The PDK used here is ASAP7 with modified .lib files: the timing, capacitance and power values were changed, while the .lef, .gds and wire RC files are unchanged. All results below are for the modified .lib, and differ from what the original PDK gives.

File: config.mk
export PLATFORM = asap7
export DESIGN_NAME = seg_scan_decoder
export DESIGN_NICKNAME = d
export VERILOG_FILES = /design/src/rtl/seg_scan_pkg.sv /design/src/rtl/seg7_to_nibble.sv /design/src/rtl/seg_scan_decoder.sv
export SDC_FILE = /design/constraint.sdc
export NUM_CORES = 1
export LEC_CHECK = 0
export ABC_AREA = 0
export BUFFER_PORTS_ARGS = -buffer_cell BUFx2_ASAP7_75t_R
export CAP_MARGIN = 20
export CORE_MARGIN = 3
export CORE_UTILIZATION = 39
export CORNER = TC
export DETAILED_ROUTE_END_ITERATION = 6
export GPL_ROUTABILITY_DRIVEN = 0
export PLACE_DENSITY = 0.67
export SYNTH_ARGS = -nofsm -noshare
export SYNTH_HDL_FRONTEND = slang
export SYNTH_SLANG_ARGS = --single-unit
export TC_NLDM_LIB_FILES = /design/modified/asap7sc7p5t_AO_RVT_TT_nldm_211120.lib /design/modified/asap7sc7p5t_INVBUF_RVT_TT_nldm_220122.lib /design/modified/asap7sc7p5t_OA_RVT_TT_nldm_211120.lib /design/modified/asap7sc7p5t_SIMPLE_RVT_TT_nldm_211120.lib /design/modified/asap7sc7p5t_SEQ_RVT_TT_nldm_220123.lib
File: constraint.sdc
# times in ps, capacitances in fF
create_clock -name clk -period 420 [get_ports clk]
set_input_delay 84 -clock clk [delete_from_list [all_inputs] [get_ports clk]]
set_output_delay 84 -clock clk [all_outputs]
set_load 3 [all_outputs]
File: src/rtl/seg_scan_pkg.sv
// Shared constants and types for the seven-segment scan decoder.
// Patterns are active-low, bit 6 = segment g, bit 0 = segment a.
package seg_scan_pkg;

    localparam int unsigned SEG_W    = 7;
    localparam int unsigned NIBBLE_W = 4;

    localparam logic [SEG_W-1:0] SEG_0     = 7'b1000000;
    localparam logic [SEG_W-1:0] SEG_1     = 7'b1111001;
    localparam logic [SEG_W-1:0] SEG_2     = 7'b0100100;
    localparam logic [SEG_W-1:0] SEG_3     = 7'b0110000;
    localparam logic [SEG_W-1:0] SEG_4     = 7'b0011001;
    localparam logic [SEG_W-1:0] SEG_5     = 7'b0010010;
    localparam logic [SEG_W-1:0] SEG_6     = 7'b0000010;
    localparam logic [SEG_W-1:0] SEG_7     = 7'b1111000;
    localparam logic [SEG_W-1:0] SEG_8     = 7'b0000000;
    localparam logic [SEG_W-1:0] SEG_9     = 7'b0011000;
    localparam logic [SEG_W-1:0] SEG_A     = 7'b0001000;
    localparam logic [SEG_W-1:0] SEG_B     = 7'b0000011;
    localparam logic [SEG_W-1:0] SEG_C     = 7'b1000110;
    localparam logic [SEG_W-1:0] SEG_D     = 7'b0100001;
    localparam logic [SEG_W-1:0] SEG_E     = 7'b0000110;
    localparam logic [SEG_W-1:0] SEG_F     = 7'b0001110;
    localparam logic [SEG_W-1:0] SEG_BLANK = 7'b1111111;

    typedef enum logic {
        SYNC,
        COLLECT
    } frame_state_t;

endpackage

File: src/rtl/seg7_to_nibble.sv
// Combinational active-low seven-segment pattern to hex nibble decoder.
// SEG_SCAN_BLANK_ZERO_EN: blank pattern decodes to 0 without error.
module seg7_to_nibble
    import seg_scan_pkg::*;
(
    input  logic [SEG_W-1:0]    seg,
    output logic [NIBBLE_W-1:0] nibble,
    output logic                err
);

    always_comb begin
        nibble = '0;
        err    = 1'b0;
        case (seg)
            SEG_0: nibble = 4'h0;
            SEG_1: nibble = 4'h1;
            SEG_2: nibble = 4'h2;
            SEG_3: nibble = 4'h3;
            SEG_4: nibble = 4'h4;
            SEG_5: nibble = 4'h5;
            SEG_6: nibble = 4'h6;
            SEG_7: nibble = 4'h7;
            SEG_8: nibble = 4'h8;
            SEG_9: nibble = 4'h9;
            SEG_A: nibble = 4'hA;
            SEG_B: nibble = 4'hB;
            SEG_C: nibble = 4'hC;
            SEG_D: nibble = 4'hD;
            SEG_E: nibble = 4'hE;
            SEG_F: nibble = 4'hF;
`ifdef SEG_SCAN_BLANK_ZERO_EN
            // Leading-zero suppression: a dark digit reads as zero.
            SEG_BLANK: nibble = 4'h0;
`endif
            default: err = 1'b1;
        endcase
    end

endmodule

File: src/rtl/seg_scan_decoder.sv
// Recovers hex nibbles from a multiplexed active-low seven-segment scan bus
// and presents each full frame on valid/ready. Option: SEG_SCAN_BLANK_ZERO_EN.
module seg_scan_decoder
    import seg_scan_pkg::*;
#(
    parameter int unsigned NUM_DIGITS    = 4,
    parameter int unsigned STABLE_CYCLES = 3
) (
    input  logic                    clk,
    input  logic                    reset,
    input  logic [6:0]              seg_in,
    input  logic [NUM_DIGITS-1:0]   dig_en,
    output logic                    out_valid,
    input  logic                    out_ready,
    output logic [4*NUM_DIGITS-1:0] out_value,
    output logic [NUM_DIGITS-1:0]   out_err,
    output logic                    out_overrun
);

    localparam int unsigned RUN_W = $clog2(STABLE_CYCLES + 1);
    localparam int unsigned VAL_W = NIBBLE_W * NUM_DIGITS;
    localparam logic [RUN_W-1:0] RUN_MAX = RUN_W'(STABLE_CYCLES);

    logic [SEG_W-1:0]      seg_q, seg_prev;
    logic [NUM_DIGITS-1:0] dig_q, dig_prev;
    logic [RUN_W-1:0]      run_q, run_d;
    logic                  cap_q, cap_d;
    logic                  same_c;

    logic [NIBBLE_W-1:0]   cap_nib;
    logic                  cap_err;

    frame_state_t          state_q, state_d;
    logic [NUM_DIGITS-1:0] mask_q, mask_d;
    logic [VAL_W-1:0]      slot_val_q, slot_val_d;
    logic [NUM_DIGITS-1:0] slot_err_q, slot_err_d;
    logic                  valid_d, overrun_d;
    logic [VAL_W-1:0]      value_d;
    logic [NUM_DIGITS-1:0] err_d;
    logic                  complete_c, handshake_c;

    // Stability run: one capture per held, one-hot sample.
    always_comb begin
        same_c = (seg_q == seg_prev) && (dig_q == dig_prev);
        run_d  = run_q;
        if (!$onehot(dig_q)) begin
            run_d = '0;
        end else if (!same_c) begin
            run_d = RUN_W'(1);
        end else if (run_q != RUN_MAX) begin
            run_d = run_q + RUN_W'(1);
        end
        cap_d = (run_d == RUN_MAX) && ((run_q != RUN_MAX) || !same_c);
    end

    // seg_prev/dig_prev hold the sample that cap_q refers to.
    always_ff @(posedge clk) begin
        if (reset) begin
            seg_q    <= '0;
            dig_q    <= '0;
            seg_prev <= '0;
            dig_prev <= '0;
            run_q    <= '0;
            cap_q    <= 1'b0;
        end else begin
            seg_q    <= seg_in;
            dig_q    <= dig_en;
            seg_prev <= seg_q;
            dig_prev <= dig_q;
            run_q    <= run_d;
            cap_q    <= cap_d;
        end
    end

    seg7_to_nibble u_dec (
        .seg    (seg_prev),
        .nibble (cap_nib),
        .err    (cap_err)
    );

    always_ff @(posedge clk) begin
        if (reset) begin
            state_q     <= SYNC;
            mask_q      <= '0;
            slot_val_q  <= '0;
            slot_err_q  <= '0;
            out_valid   <= 1'b0;
            out_value   <= '0;
            out_err     <= '0;
            out_overrun <= 1'b0;
        end else begin
            state_q     <= state_d;
            mask_q      <= mask_d;
            slot_val_q  <= slot_val_d;
            slot_err_q  <= slot_err_d;
            out_valid   <= valid_d;
            out_value   <= value_d;
            out_err     <= err_d;
            out_overrun <= overrun_d;
        end
    end

    // Frame assembly and output register next-state.
    always_comb begin
        state_d     = state_q;
        mask_d      = mask_q;
        slot_val_d  = slot_val_q;
        slot_err_d  = slot_err_q;
        valid_d     = out_valid;
        value_d     = out_value;
        err_d       = out_err;
        overrun_d   = out_overrun;
        complete_c  = 1'b0;
        handshake_c = out_valid && out_ready;

        if (cap_q) begin
            case (state_q)
                SYNC: begin
                    if (dig_prev[0]) begin
                        slot_val_d[NIBBLE_W-1:0] = cap_nib;
                        slot_err_d[0]            = cap_err;
                        mask_d                   = NUM_DIGITS'(1);
                        state_d                  = COLLECT;
                    end
                end
                COLLECT: begin
                    for (int unsigned i = 0; i < NUM_DIGITS; i++) begin
                        if (dig_prev[i]) begin
                            slot_val_d[NIBBLE_W*i +: NIBBLE_W] = cap_nib;
                            slot_err_d[i]                      = cap_err;
                        end
                    end
                    // Digit 0 marks the start of a scan, so it restarts the frame.
                    mask_d = dig_prev[0] ? NUM_DIGITS'(1) : (mask_q | dig_prev);
                end
                default: state_d = SYNC;
            endcase

            if (&mask_d) begin
                complete_c = 1'b1;
                mask_d     = '0;
                state_d    = SYNC;
            end
        end

        if (complete_c && (!out_valid || handshake_c)) begin
            valid_d = 1'b1;
            value_d = slot_val_d;
            err_d   = slot_err_d;
            if (handshake_c) begin
                overrun_d = 1'b0;
            end
        end else if (complete_c) begin
            overrun_d = 1'b1;
        end else if (handshake_c) begin
            valid_d   = 1'b0;
            overrun_d = 1'b0;
        end
    end

endmodule

File: asap7_excerpts/config.mk
# From asap7/config.mk (excerpt)
# The design's config.mk overrides what is set with ?=.
export DONT_USE_CELLS          = *x1p*_ASAP7* *xp*_ASAP7*
export DONT_USE_CELLS          += SDF* ICG*
export IO_PLACER_H             ?= M4
export IO_PLACER_V             ?= M5
export PLACE_DENSITY ?= 0.60
export MIN_ROUTING_LAYER       ?= M2
export MIN_CLK_ROUTING_LAYER   ?= M4
export MAX_ROUTING_LAYER       ?= M7
File: asap7_excerpts/tech.lef
# From asap7/lef/asap7_tech_1x_201209.lef (excerpt)
LAYER M2
  TYPE ROUTING ;
  DIRECTION HORIZONTAL ;
  WIDTH 0.018 ;
  PITCH 0.045 0.036 ;
END M2
LAYER M3
  TYPE ROUTING ;
  DIRECTION VERTICAL ;
  PITCH 0.036 ;
  WIDTH 0.018 ;
END M3
LAYER M4
  TYPE ROUTING ;
  DIRECTION HORIZONTAL ;
  PITCH 0.048 ;
  WIDTH 0.024 ;
END M4
LAYER M5
  TYPE ROUTING ;
  DIRECTION VERTICAL ;
  PITCH 0.048 ;
  WIDTH 0.024 ;
END M5
LAYER M6
  TYPE ROUTING ;
  DIRECTION HORIZONTAL ;
  PITCH 0.064 ;
  WIDTH 0.032 ;
END M6
LAYER M7
  TYPE ROUTING ;
  DIRECTION VERTICAL ;
  PITCH 0.064 ;
  WIDTH 0.032 ;
  TYPE ROUTING ;
  DIRECTION VERTICAL ;
END M7
# From asap7/lef/asap7sc7p5t_28_R_1x_220121a.lef (excerpt)
SITE asap7sc7p5t
  CLASS CORE ;
  SIZE 0.054 BY 0.270 ;
END asap7sc7p5t
File: asap7_excerpts/setRC.tcl
# From asap7/setRC.tcl (excerpt)
# Resistance in kohm and capacitance in fF, per um of wire. Final timing uses extracted values instead.
set_layer_rc -layer M2 -resistance 4.62311E-02 -capacitance 1.84542E-01
set_layer_rc -layer M3 -resistance 3.63251E-02 -capacitance 1.53955E-01
set_layer_rc -layer M4 -resistance 2.03083E-02 -capacitance 1.89434E-01
set_layer_rc -layer M5 -resistance 1.93005E-02 -capacitance 1.71593E-01
set_layer_rc -layer M6 -resistance 1.18619E-02 -capacitance 1.76146E-01
set_layer_rc -layer M7 -resistance 1.25311E-02 -capacitance 1.47030E-01
set_wire_rc -signal -resistance 3.23151E-02 -capacitance 1.73323E-01
set_wire_rc -clock -resistance 5.13971E-02 -capacitance 1.44549E-01
File: asap7_excerpts/modified/cells.lib
/* modified .lib (not the original values) */
/* An excerpt, not the whole library; the values are the modified ones that the flow read. Cells:
   for some kinds of gate, the type with the most instances after synthesis. It also covers part of
   the worst setup path after synthesis. Delay tables are given for some arcs of that path, cut to
   the rows and columns near its slews and loads. Of an arc's conditions, only those that set its
   delay on the path are kept. Further tables are examples, with their first few index points only.
   All files have the units and conditions of the first. Everything else is left out. */
/* /design/modified/asap7sc7p5t_AO_RVT_TT_nldm_211120.lib (modified) */
library (asap7sc7p5t_AO_RVT_TT_nldm_211120) {
  delay_model : table_lookup;
  capacitive_load_unit (1,ff);
  leakage_power_unit : "1pW";
  time_unit : "1ps";
  voltage_unit : "1V";
  nom_voltage : 0.7;
  lu_table_template (delay_template_7x7_x1) {
    variable_1 : input_net_transition;
    variable_2 : total_output_net_capacitance;
  }
  cell (AO21x1_ASAP7_75t_R) {
    area : 0.08748;
    leakage_power () {
      value : 115.266;
    }
    pin (Y) {
      direction : output;
      function : "(A1 * A2) + (B)";
      max_capacitance : 46.08;
    }
    pin (A1) {
      direction : input;
      capacitance : 0.483742;
    }
    pin (A2) {
      direction : input;
      capacitance : 0.495917;
    }
    pin (B) {
      direction : input;
      capacitance : 0.496541;
    }
  }
  cell (AOI211x1_ASAP7_75t_R) {
    area : 0.17496;
    pin (Y) {
      direction : output;
      function : "(!A1 * !B * !C) + (!A2 * !B * !C)";
      max_capacitance : 46.08;
      timing () {
        related_pin : "C";
        timing_sense : negative_unate;
        timing_type : combinational;
        when : "(!A1 * A2 * !B)";
        cell_fall (delay_template_7x7_x1) {
          index_1 ("5, 10, 20");
          index_2 ("1.44, 2.88, 5.76");
          values ( \
            "10.3612, 15.3082, 25.039", \
            "12.1034, 17.1063, 26.8547", \
            "15.6109, 20.7258, 30.4799" \
          );
        }
      }
    }
    pin (A1) {
      direction : input;
      capacitance : 0.714576;
    }
    pin (A2) {
      direction : input;
      capacitance : 0.7874;
    }
    pin (B) {
      direction : input;
      capacitance : 0.766185;
    }
    pin (C) {
      direction : input;
      capacitance : 0.838845;
    }
  }
}
/* /design/modified/asap7sc7p5t_INVBUF_RVT_TT_nldm_220122.lib (modified) */
library (asap7sc7p5t_INVBUF_RVT_TT_nldm_211120) {
  lu_table_template (delay_template_7x7_x1) {
    variable_1 : input_net_transition;
    variable_2 : total_output_net_capacitance;
  }
  cell (BUFx2_ASAP7_75t_R) {
    area : 0.0729;
    leakage_power () {
      value : 163.711;
    }
    pin (Y) {
      direction : output;
      function : "A";
      max_capacitance : 92.16;
    }
    pin (A) {
      direction : input;
      capacitance : 0.427423;
    }
  }
  cell (BUFx6f_ASAP7_75t_R) {
    area : 0.1458;
    pin (Y) {
      direction : output;
      function : "A";
      max_capacitance : 184.32;
      timing () {
        related_pin : "A";
        timing_sense : positive_unate;
        timing_type : combinational;
        cell_rise (delay_template_7x7_x1) {
          index_1 ("20, 40");
          index_2 ("2.88, 5.76, 11.52, 23.04");
          values ( \
            "23.4733, 26.3373, 31.384, 40.832", \
            "29.4053, 32.3569, 37.4591, 46.9543" \
          );
        }
      }
    }
    pin (A) {
      direction : input;
      capacitance : 0.962296;
    }
  }
  cell (INVx1_ASAP7_75t_R) {
    area : 0.04374;
    leakage_power () {
      value : 40.927;
    }
    pin (Y) {
      direction : output;
      function : "!A";
      max_capacitance : 46.08;
      timing () {
        related_pin : "A";
        timing_sense : negative_unate;
        timing_type : combinational;
        cell_rise (delay_template_7x7_x1) {
          index_1 ("5, 10, 20");
          index_2 ("0.72, 1.44");
          values ( \
            "7.80508, 11.1206", \
            "9.83028, 13.126", \
            "13.1003, 17.2535" \
          );
        }
      }
    }
    pin (A) {
      direction : input;
      capacitance : 0.502142;
    }
  }
}
/* /design/modified/asap7sc7p5t_OA_RVT_TT_nldm_211120.lib (modified) */
library (asap7sc7p5t_OA_RVT_TT_nldm_211120) {
  lu_table_template (delay_template_7x7_x1) {
    variable_1 : input_net_transition;
    variable_2 : total_output_net_capacitance;
  }
  cell (OA21x2_ASAP7_75t_R) {
    area : 0.10206;
    leakage_power () {
      value : 181.378;
    }
    pin (Y) {
      direction : output;
      function : "(A1 * B) + (A2 * B)";
      max_capacitance : 92.16;
    }
    pin (A1) {
      direction : input;
      capacitance : 0.538043;
    }
    pin (A2) {
      direction : input;
      capacitance : 0.567344;
    }
    pin (B) {
      direction : input;
      capacitance : 0.555474;
    }
  }
  cell (OAI21x1_ASAP7_75t_R) {
    area : 0.11664;
    pin (Y) {
      direction : output;
      function : "(!A1 * !A2) + (!B)";
      max_capacitance : 46.08;
      timing () {
        related_pin : "A1";
        timing_sense : negative_unate;
        timing_type : combinational;
        cell_rise (delay_template_7x7_x1) {
          index_1 ("20, 40, 80");
          index_2 ("0.72, 1.44, 2.88");
          values ( \
            "15.1452, 18.2032, 23.9716", \
            "19.688, 23.7244, 30.5949", \
            "25.8978, 31.2047, 40.355" \
          );
        }
      }
    }
    pin (A1) {
      direction : input;
      capacitance : 1.07903;
    }
    pin (A2) {
      direction : input;
      capacitance : 0.923922;
    }
    pin (B) {
      direction : input;
      capacitance : 1.21317;
    }
  }
}
/* /design/modified/asap7sc7p5t_SIMPLE_RVT_TT_nldm_211120.lib (modified) */
library (asap7sc7p5t_SIMPLE_RVT_TT_nldm_211120) {
  lu_table_template (delay_template_7x7_x1) {
    variable_1 : input_net_transition;
    variable_2 : total_output_net_capacitance;
  }
  power_lut_template (power_template_7x7_x1) {
    variable_1 : input_transition_time;
    variable_2 : total_output_net_capacitance;
  }
  cell (AND2x2_ASAP7_75t_R) {
    area : 0.08748;
    leakage_power () {
      value : 118.331;
    }
    pin (Y) {
      direction : output;
      function : "(A * B)";
      max_capacitance : 92.16;
      internal_power () {
        related_pin : "B";
        rise_power (power_template_7x7_x1) {
          index_1 ("5, 10");
          index_2 ("1.44, 2.88, 5.76");
          values ( \
            "0.152334, 0.159231, 0.166293", \
            "0.149392, 0.156213, 0.163436" \
          );
        }
      }
    }
    pin (A) {
      direction : input;
      capacitance : 0.468826;
    }
    pin (B) {
      direction : input;
      capacitance : 0.510532;
    }
  }
  cell (AND4x2_ASAP7_75t_R) {
    area : 0.11664;
    pin (Y) {
      direction : output;
      function : "(A * B * C * D)";
      max_capacitance : 92.16;
      timing () {
        related_pin : "D";
        timing_sense : positive_unate;
        timing_type : combinational;
        cell_rise (delay_template_7x7_x1) {
          index_1 ("10, 20, 40, 80");
          index_2 ("1.44, 2.88");
          values ( \
            "59.2437, 66.8577", \
            "61.7866, 69.4172", \
            "66.2085, 73.8422", \
            "73.1661, 80.9922" \
          );
        }
      }
    }
    pin (A) {
      direction : input;
      capacitance : 0.576279;
    }
    pin (B) {
      direction : input;
      capacitance : 0.53462;
    }
    pin (C) {
      direction : input;
      capacitance : 0.532223;
    }
    pin (D) {
      direction : input;
      capacitance : 0.548842;
    }
  }
  cell (NAND2x1_ASAP7_75t_R) {
    area : 0.08748;
    leakage_power () {
      value : 78.4625;
    }
    pin (Y) {
      direction : output;
      function : "(!A) + (!B)";
      max_capacitance : 46.08;
      timing () {
        related_pin : "A";
        timing_sense : negative_unate;
        timing_type : combinational;
        cell_rise (delay_template_7x7_x1) {
          index_1 ("5, 10, 20");
          index_2 ("0.72, 1.44");
          values ( \
            "10.7922, 13.875", \
            "12.5762, 15.7602", \
            "16.3807, 19.5047" \
          );
        }
      }
    }
    pin (A) {
      direction : input;
      capacitance : 0.742637;
    }
    pin (B) {
      direction : input;
      capacitance : 0.742748;
    }
  }
  cell (NOR2x1_ASAP7_75t_R) {
    area : 0.08748;
    leakage_power () {
      value : 86.9866;
    }
    pin (Y) {
      direction : output;
      function : "(!A * !B)";
      max_capacitance : 46.08;
      timing () {
        related_pin : "A";
        timing_sense : negative_unate;
        timing_type : combinational;
        cell_rise (delay_template_7x7_x1) {
          index_1 ("5, 10");
          index_2 ("0.72, 1.44, 2.88");
          values ( \
            "9.49606, 12.3667, 18.0219", \
            "11.0345, 13.9278, 19.6124" \
          );
        }
      }
      internal_power () {
        related_pin : "B";
        rise_power (power_template_7x7_x1) {
          index_1 ("5, 10");
          index_2 ("0.72, 1.44");
          values ( \
            "0.180184, 0.183715", \
            "0.174472, 0.179905" \
          );
        }
      }
    }
    pin (A) {
      direction : input;
      capacitance : 0.981333;
    }
    pin (B) {
      direction : input;
      capacitance : 0.996836;
    }
  }
  cell (OR3x1_ASAP7_75t_R) {
    area : 0.08748;
    leakage_power () {
      value : 61.2476;
    }
    pin (Y) {
      direction : output;
      function : "(A) + (B) + (C)";
      max_capacitance : 46.08;
      timing () {
        related_pin : "A";
        timing_sense : positive_unate;
        timing_type : combinational;
        cell_rise (delay_template_7x7_x1) {
          index_1 ("5, 10");
          index_2 ("0.72, 1.44, 2.88");
          values ( \
            "14.236, 17.5105, 23.7333", \
            "16.029, 19.2973, 25.53" \
          );
        }
      }
    }
    pin (A) {
      direction : input;
      capacitance : 0.437717;
    }
    pin (B) {
      direction : input;
      capacitance : 0.409266;
    }
    pin (C) {
      direction : input;
      capacitance : 0.409478;
    }
  }
  cell (XOR2x2_ASAP7_75t_R) {
    area : 0.16038;
    leakage_power () {
      value : 143.577;
    }
    pin (Y) {
      direction : output;
      function : "(A * !B) + (!A * B)";
      max_capacitance : 92.16;
      timing () {
        related_pin : "A";
        timing_sense : positive_unate;
        timing_type : combinational;
        when : "!B";
        cell_rise (delay_template_7x7_x1) {
          index_1 ("5, 10, 20");
          index_2 ("1.44, 2.88");
          values ( \
            "35.3879, 41.3895", \
            "37.2411, 43.2386", \
            "40.6773, 46.6468" \
          );
        }
      }
    }
    pin (A) {
      direction : input;
      capacitance : 0.966879;
    }
    pin (B) {
      direction : input;
      capacitance : 1.02063;
    }
  }
}
/* /design/modified/asap7sc7p5t_SEQ_RVT_TT_nldm_220123.lib (modified) */
library (asap7sc7p5t_SEQ_RVT_TT_nldm_220123) {
  lu_table_template (delay_template_7x7) {
    variable_1 : input_net_transition;
    variable_2 : total_output_net_capacitance;
  }
  power_lut_template (passive_power_template_7x1) {
    variable_1 : input_transition_time;
  }
  cell (DFFHQNx1_ASAP7_75t_R) {
    area : 0.2916;
    leakage_power () {
      value : 229.737;
    }
    pin (QN) {
      direction : output;
      function : "IQN";
      max_capacitance : 46.08;
      timing () {
        related_pin : "CLK";
        timing_sense : non_unate;
        timing_type : rising_edge;
        cell_rise (delay_template_7x7) {
          index_1 ("5, 10, 20");
          index_2 ("0.72, 1.44, 2.88");
          values ( \
            "75.017, 82.8136, 95.5118", \
            "77.7781, 85.5835, 98.2845", \
            "82.9914, 90.799, 103.499" \
          );
        }
      }
    }
    pin (CLK) {
      direction : input;
      capacitance : 0.488978;
      internal_power () {
        when : "(!D * !QN)";
        fall_power (passive_power_template_7x1) {
          index_1 ("5, 10, 20");
          values ( \
            "0.407424, 0.404988, 0.400799" \
          );
        }
      }
    }
    pin (D) {
      direction : input;
      capacitance : 0.575587;
    }
    ff (IQN,IQNN) {
      clocked_on : "CLK";
      next_state : "!D";
    }
  }
}
(results with the modified .lib)
## Use of the excerpt's cells after synthesis

Instances and area:

| cell type | count | total area (um^2) |
|---|---|---|
| DFFHQNx1 | 72 | 20.995 |
| INVx1 | 40 | 1.750 |
| AND2x2 | 30 | 2.624 |
| NOR2x1 | 26 | 2.274 |
| BUFx2 | 21 | 1.531 |
| NAND2x1 | 18 | 1.575 |
| OA21x2 | 16 | 1.633 |
| OR3x1 | 14 | 1.225 |
| XOR2x2 | 12 | 1.925 |
| AO21x1 | 11 | 0.962 |
| AOI211x1 | 7 | 1.225 |
| OAI21x1 | 5 | 0.583 |
| BUFx6f | 2 | 0.292 |
| AND4x2 | 1 | 0.117 |
| other types (17) | 78 | 8.675 |
| total | 353 | 47.385 |

## Slew, load and delay along the worst setup path after synthesis

No wires, ideal clock.

- Path kind: register to register
- Clock arrival at the launching flip-flop: 0.0 ps

Arc by arc:

| cell type | arc | transitions | input transition (ps) | output load (fF) | cell delay (ps) |
|---|---|---|---|---|---|
| DFFHQNx1 | CLK -> QN | rise -> rise | 0.0 | 0.96 | 74.9 |
| BUFx6f | A -> Y | rise -> rise | 32.4 | 6.39 | 30.6 |
| AND3x1 | C -> Y | rise -> rise | 17.0 | 1.53 | 47.7 |
| AND4x2 | D -> Y | rise -> rise | 31.6 | 2.58 | 70.4 |
| AO32x1 | B1 -> Y | rise -> rise | 35.7 | 0.84 | 33.5 |
| AOI211x1 | C -> Y | rise -> fall | 15.9 | 2.26 | 17.1 |
| AND2x2 | A -> Y | fall -> fall | 43.2 | 2.05 | 55.1 |
| OAI21x1 | A1 -> Y | fall -> rise | 20.7 | 0.58 | 14.7 |

- Arrival time: 344.0 ps
- Data required time: 386.4 ps
- Slack: 42.4 ps

(results with the modified .lib)
==> impl_metrics.csv <==
group,metric,value,unit
pwr,leakagePower,46.0,nW
die,ioPinCount,36,
logic_synthesis,synthArstFlopShare,0,
worst_setup_path,crit_chain,"BUFx3 -> XNOR2x2 -> AND5x1 -> OA21x2 -> OR3x1 -> OR3x1 -> AOI221x1",
sta,tns,0,ps
route,m4_length,95,um
clock_tree,clock_sinks,72,
worst_setup_path,required,471,ps
route,vias_per_cell,6.31,
route,vias,2948,
route,drt-initial-drc-count,128,
logic_synthesis,synthCells,353,
global_routing,grtUsageTotal,0.0370,
layout,fin_nets,398,
sta,rsz0062_at_grt,"false",
route,route.m3.wl,384,um
worst_setup_path,cp_max_fo,5,
worst_setup_path,end_kind,"flip-flop",
layout,n_antenna_cell,0,
logic_synthesis,ys_types,31,
layout,nFillCells,580,
global_routing,grt_start_max_net_pins,40,
layout,mostFrequentLayoutCell,"DFFHQNx1",
sta,drv_slew,0,
route,wire_per_inst,1.84,um
die,die_area,290,um2
route,ant_nets,0,
layout,final_cell_mix,"72 x DFFHQNx1, 41 x INVx1, 35 x BUFx2",
route,drcViolationCount,0,
clock_tree,clock_path_buffers,2,
logic_synthesis,synthFlopType,"DFFHQNx1",
sta,finalSetupViolations,0,
pwr,p_per_area,5430,nW/um2
sta,fmax,2520,MHz
route,m2Wirelength,359,um
sta,clock_skew,4.62,ps
sta,finalCritPeriodShare,0.946,
layout,multi_input_area,22.4,um2
clock_tree,cts_htree_levels,3,
clock_tree,cts.repair.resized,0,
sta,period_minus_slack,397,ps
placed_design,pre_cts_ws,26.8,ps
placed_design,dp.final_hpwl,650,um
die,rows,39,
worst_setup_path,cpPeakStageDelay,112,ps
die,start_util,0.411,
clock_tree,clock-root-buffer,"BUFx4",
logic_synthesis,syn_area,47.4,um2
sta,postLayoutSetupSlackWorst,22.7,ps
worst_setup_path,crit_type,"reg -> reg",
layout,register_area,21.0,um2
die,die_h,17.0,um
worst_setup_path,path_buf_inv,1,
clock_tree,clk_latency,75,ps
layout,layout-drive-gt1-share,0.370,
clock_tree,cts_buffers,9,
global_routing,grt-ovfl-total,0,
global_routing,grt_pass1_vias,2800,
logic_synthesis,synth-seq-cells,72,
flow_run,max_cap_violations,0,
clock_tree,cts_setup_buffers,0,
worst_setup_path,critical-path-slowest-cell,"DFFHQNx1",
worst_setup_path,path_common_cell,"OR3x1",
worst_setup_path,startpoint_type,"flip-flop",
layout,syn_to_final_growth,11.4,%
worst_setup_path,path_delay_family,"simple AND/OR/NAND/NOR gates",
die,die_w,17.0,um
logic_synthesis,ys_warn_count,1,
placed_design,io_buffer_count,35,
route,wirelength,857,um
clock_tree,hold_buffers,0,
clock_tree,cts_tree,"built",
logic_synthesis,yosysSeqAreaShare,0.443,
worst_setup_path,worstPathArrival,449,ps
logic_synthesis,avgSynthCellArea,0.134,um2
global_routing,grt_pass1_wl,1370,um
worst_hold_path,hold_class,"in -> reg",
route,dr.pass1.iters,3,
sta,max-slew-margin-rel,0.514,
sta,hold_viol_final,0,
sta,tightest_slew,156,ps
status,status,"completed",
clock_tree,clkTransAtPathRegs,28,ps
pwr,ir_worst_vdd,2.42,mV
die,core_area,115,um2
logic_synthesis,synth_nets,367,
final timing paths:
| kind | end | cells past startpoint | slack (ps) | start |
|---|---|---|---|---|
| setup / recovery | out_err[3] | 7 | 23 | seg_prev[5] |
| hold / removal | out_overrun | 2 | 16 | out_ready |
| setup reg to reg | out_err[3] | 7 | 23 | seg_prev[5] |
| hold reg to reg | mask_q[0] | 1 | 77 | mask_q[0] |
layer usage:
metal | vias up | track usage | part of all wire
M7 | - | 0 | 0
M6 | 0 | 0 | 0
M3 | 126 | 0.0684 | 0.45
M1 | 1235 | - | -
M5 | 0 | 0.0110 | 0.020
M4 | 20 | 0.0228 | 0.11
M2 | 1567 | 0.0790 | 0.42
where the power goes:
part	switching, mW	internal, mW	total, mW
registers	0.00294	0.145	0.148
clock network	0.0733	0.0411	0.114
logic	0.0125	0.0122	0.0248
total	0.0888	0.198	0.287
cell type report:
type / count / area share
Clock buffer: 9 / 0.0174
Clock inverter: 7 / 0.0144
Inverter: 40 / 0.0331
Multi-Input combinational cell: 213 / 0.423
Sequential cell: 72 / 0.398
Tap cell: 78 / 0.0431
Timing Repair Buffer: 48 / 0.0710
synth_stat cells (5+ instances only):
| cell type | number | area share |
|---|---|---|
| OR3x1 | 14 | 0.026 |
| AO21x1 | 11 | 0.020 |
| AND3x1 | 10 | 0.018 |
| OR2x2 | 8 | 0.015 |
| NOR2x1 | 26 | 0.048 |
| AOI211x1 | 7 | 0.026 |
| OA21x2 | 16 | 0.034 |
| INVx1 | 40 | 0.037 |
| AND4x1 | 7 | 0.015 |
| XOR2x2 | 12 | 0.041 |
| AOI21x1 | 10 | 0.025 |
| AND2x2 | 30 | 0.055 |
| OA211x2 | 10 | 0.025 |
| BUFx2 | 21 | 0.032 |
| OAI21x1 | 5 | 0.012 |
| AO22x1 | 5 | 0.014 |
| OR4x1 | 6 | 0.013 |
| DFFHQNx1 | 72 | 0.44 |
| AND5x1 | 5 | 0.012 |
| NAND2x1 | 18 | 0.033 |
kinds of logic after synthesis:
| logic type | count (synthesis) | share of synthesized area |
|---|---|---|
| compound gates | 72 | 0.180 |
| xor+xnor | 14 | 0.0474 |
| simple gates | 127 | 0.244 |
| flops | 72 | 0.443 |
| buf+inv | 68 | 0.0852 |
metrics by stage:
step	hold WS, ps	area, um2	power [mW]	std cells	utilization
5_1_grt	12.2	52.8	0.297	467	0.457
6_report	16.2	52.8	0.287	467	0.457
2_1_floorplan	74.5	47.4	0.175	353	-
3_5_place_dp	78.2	51.1	0.179	451	0.443
3_3_place_gp	77.0	51.1	0.178	451	0.443
4_1_cts	13.5	52.8	0.289	467	0.457
flip-flops by register name, indices dropped and copies added (netlist names):
signal       count
out_overrun      1
out_err          4
cap_q            1
seg_prev         7
state_q          1
slot_val_q      16
seg_q            7
out_valid        1
out_value       16
dig_prev         4
run_q            2
dig_q            4
mask_q           4
slot_err_q       4
Power figures use the tool's default switching activity.
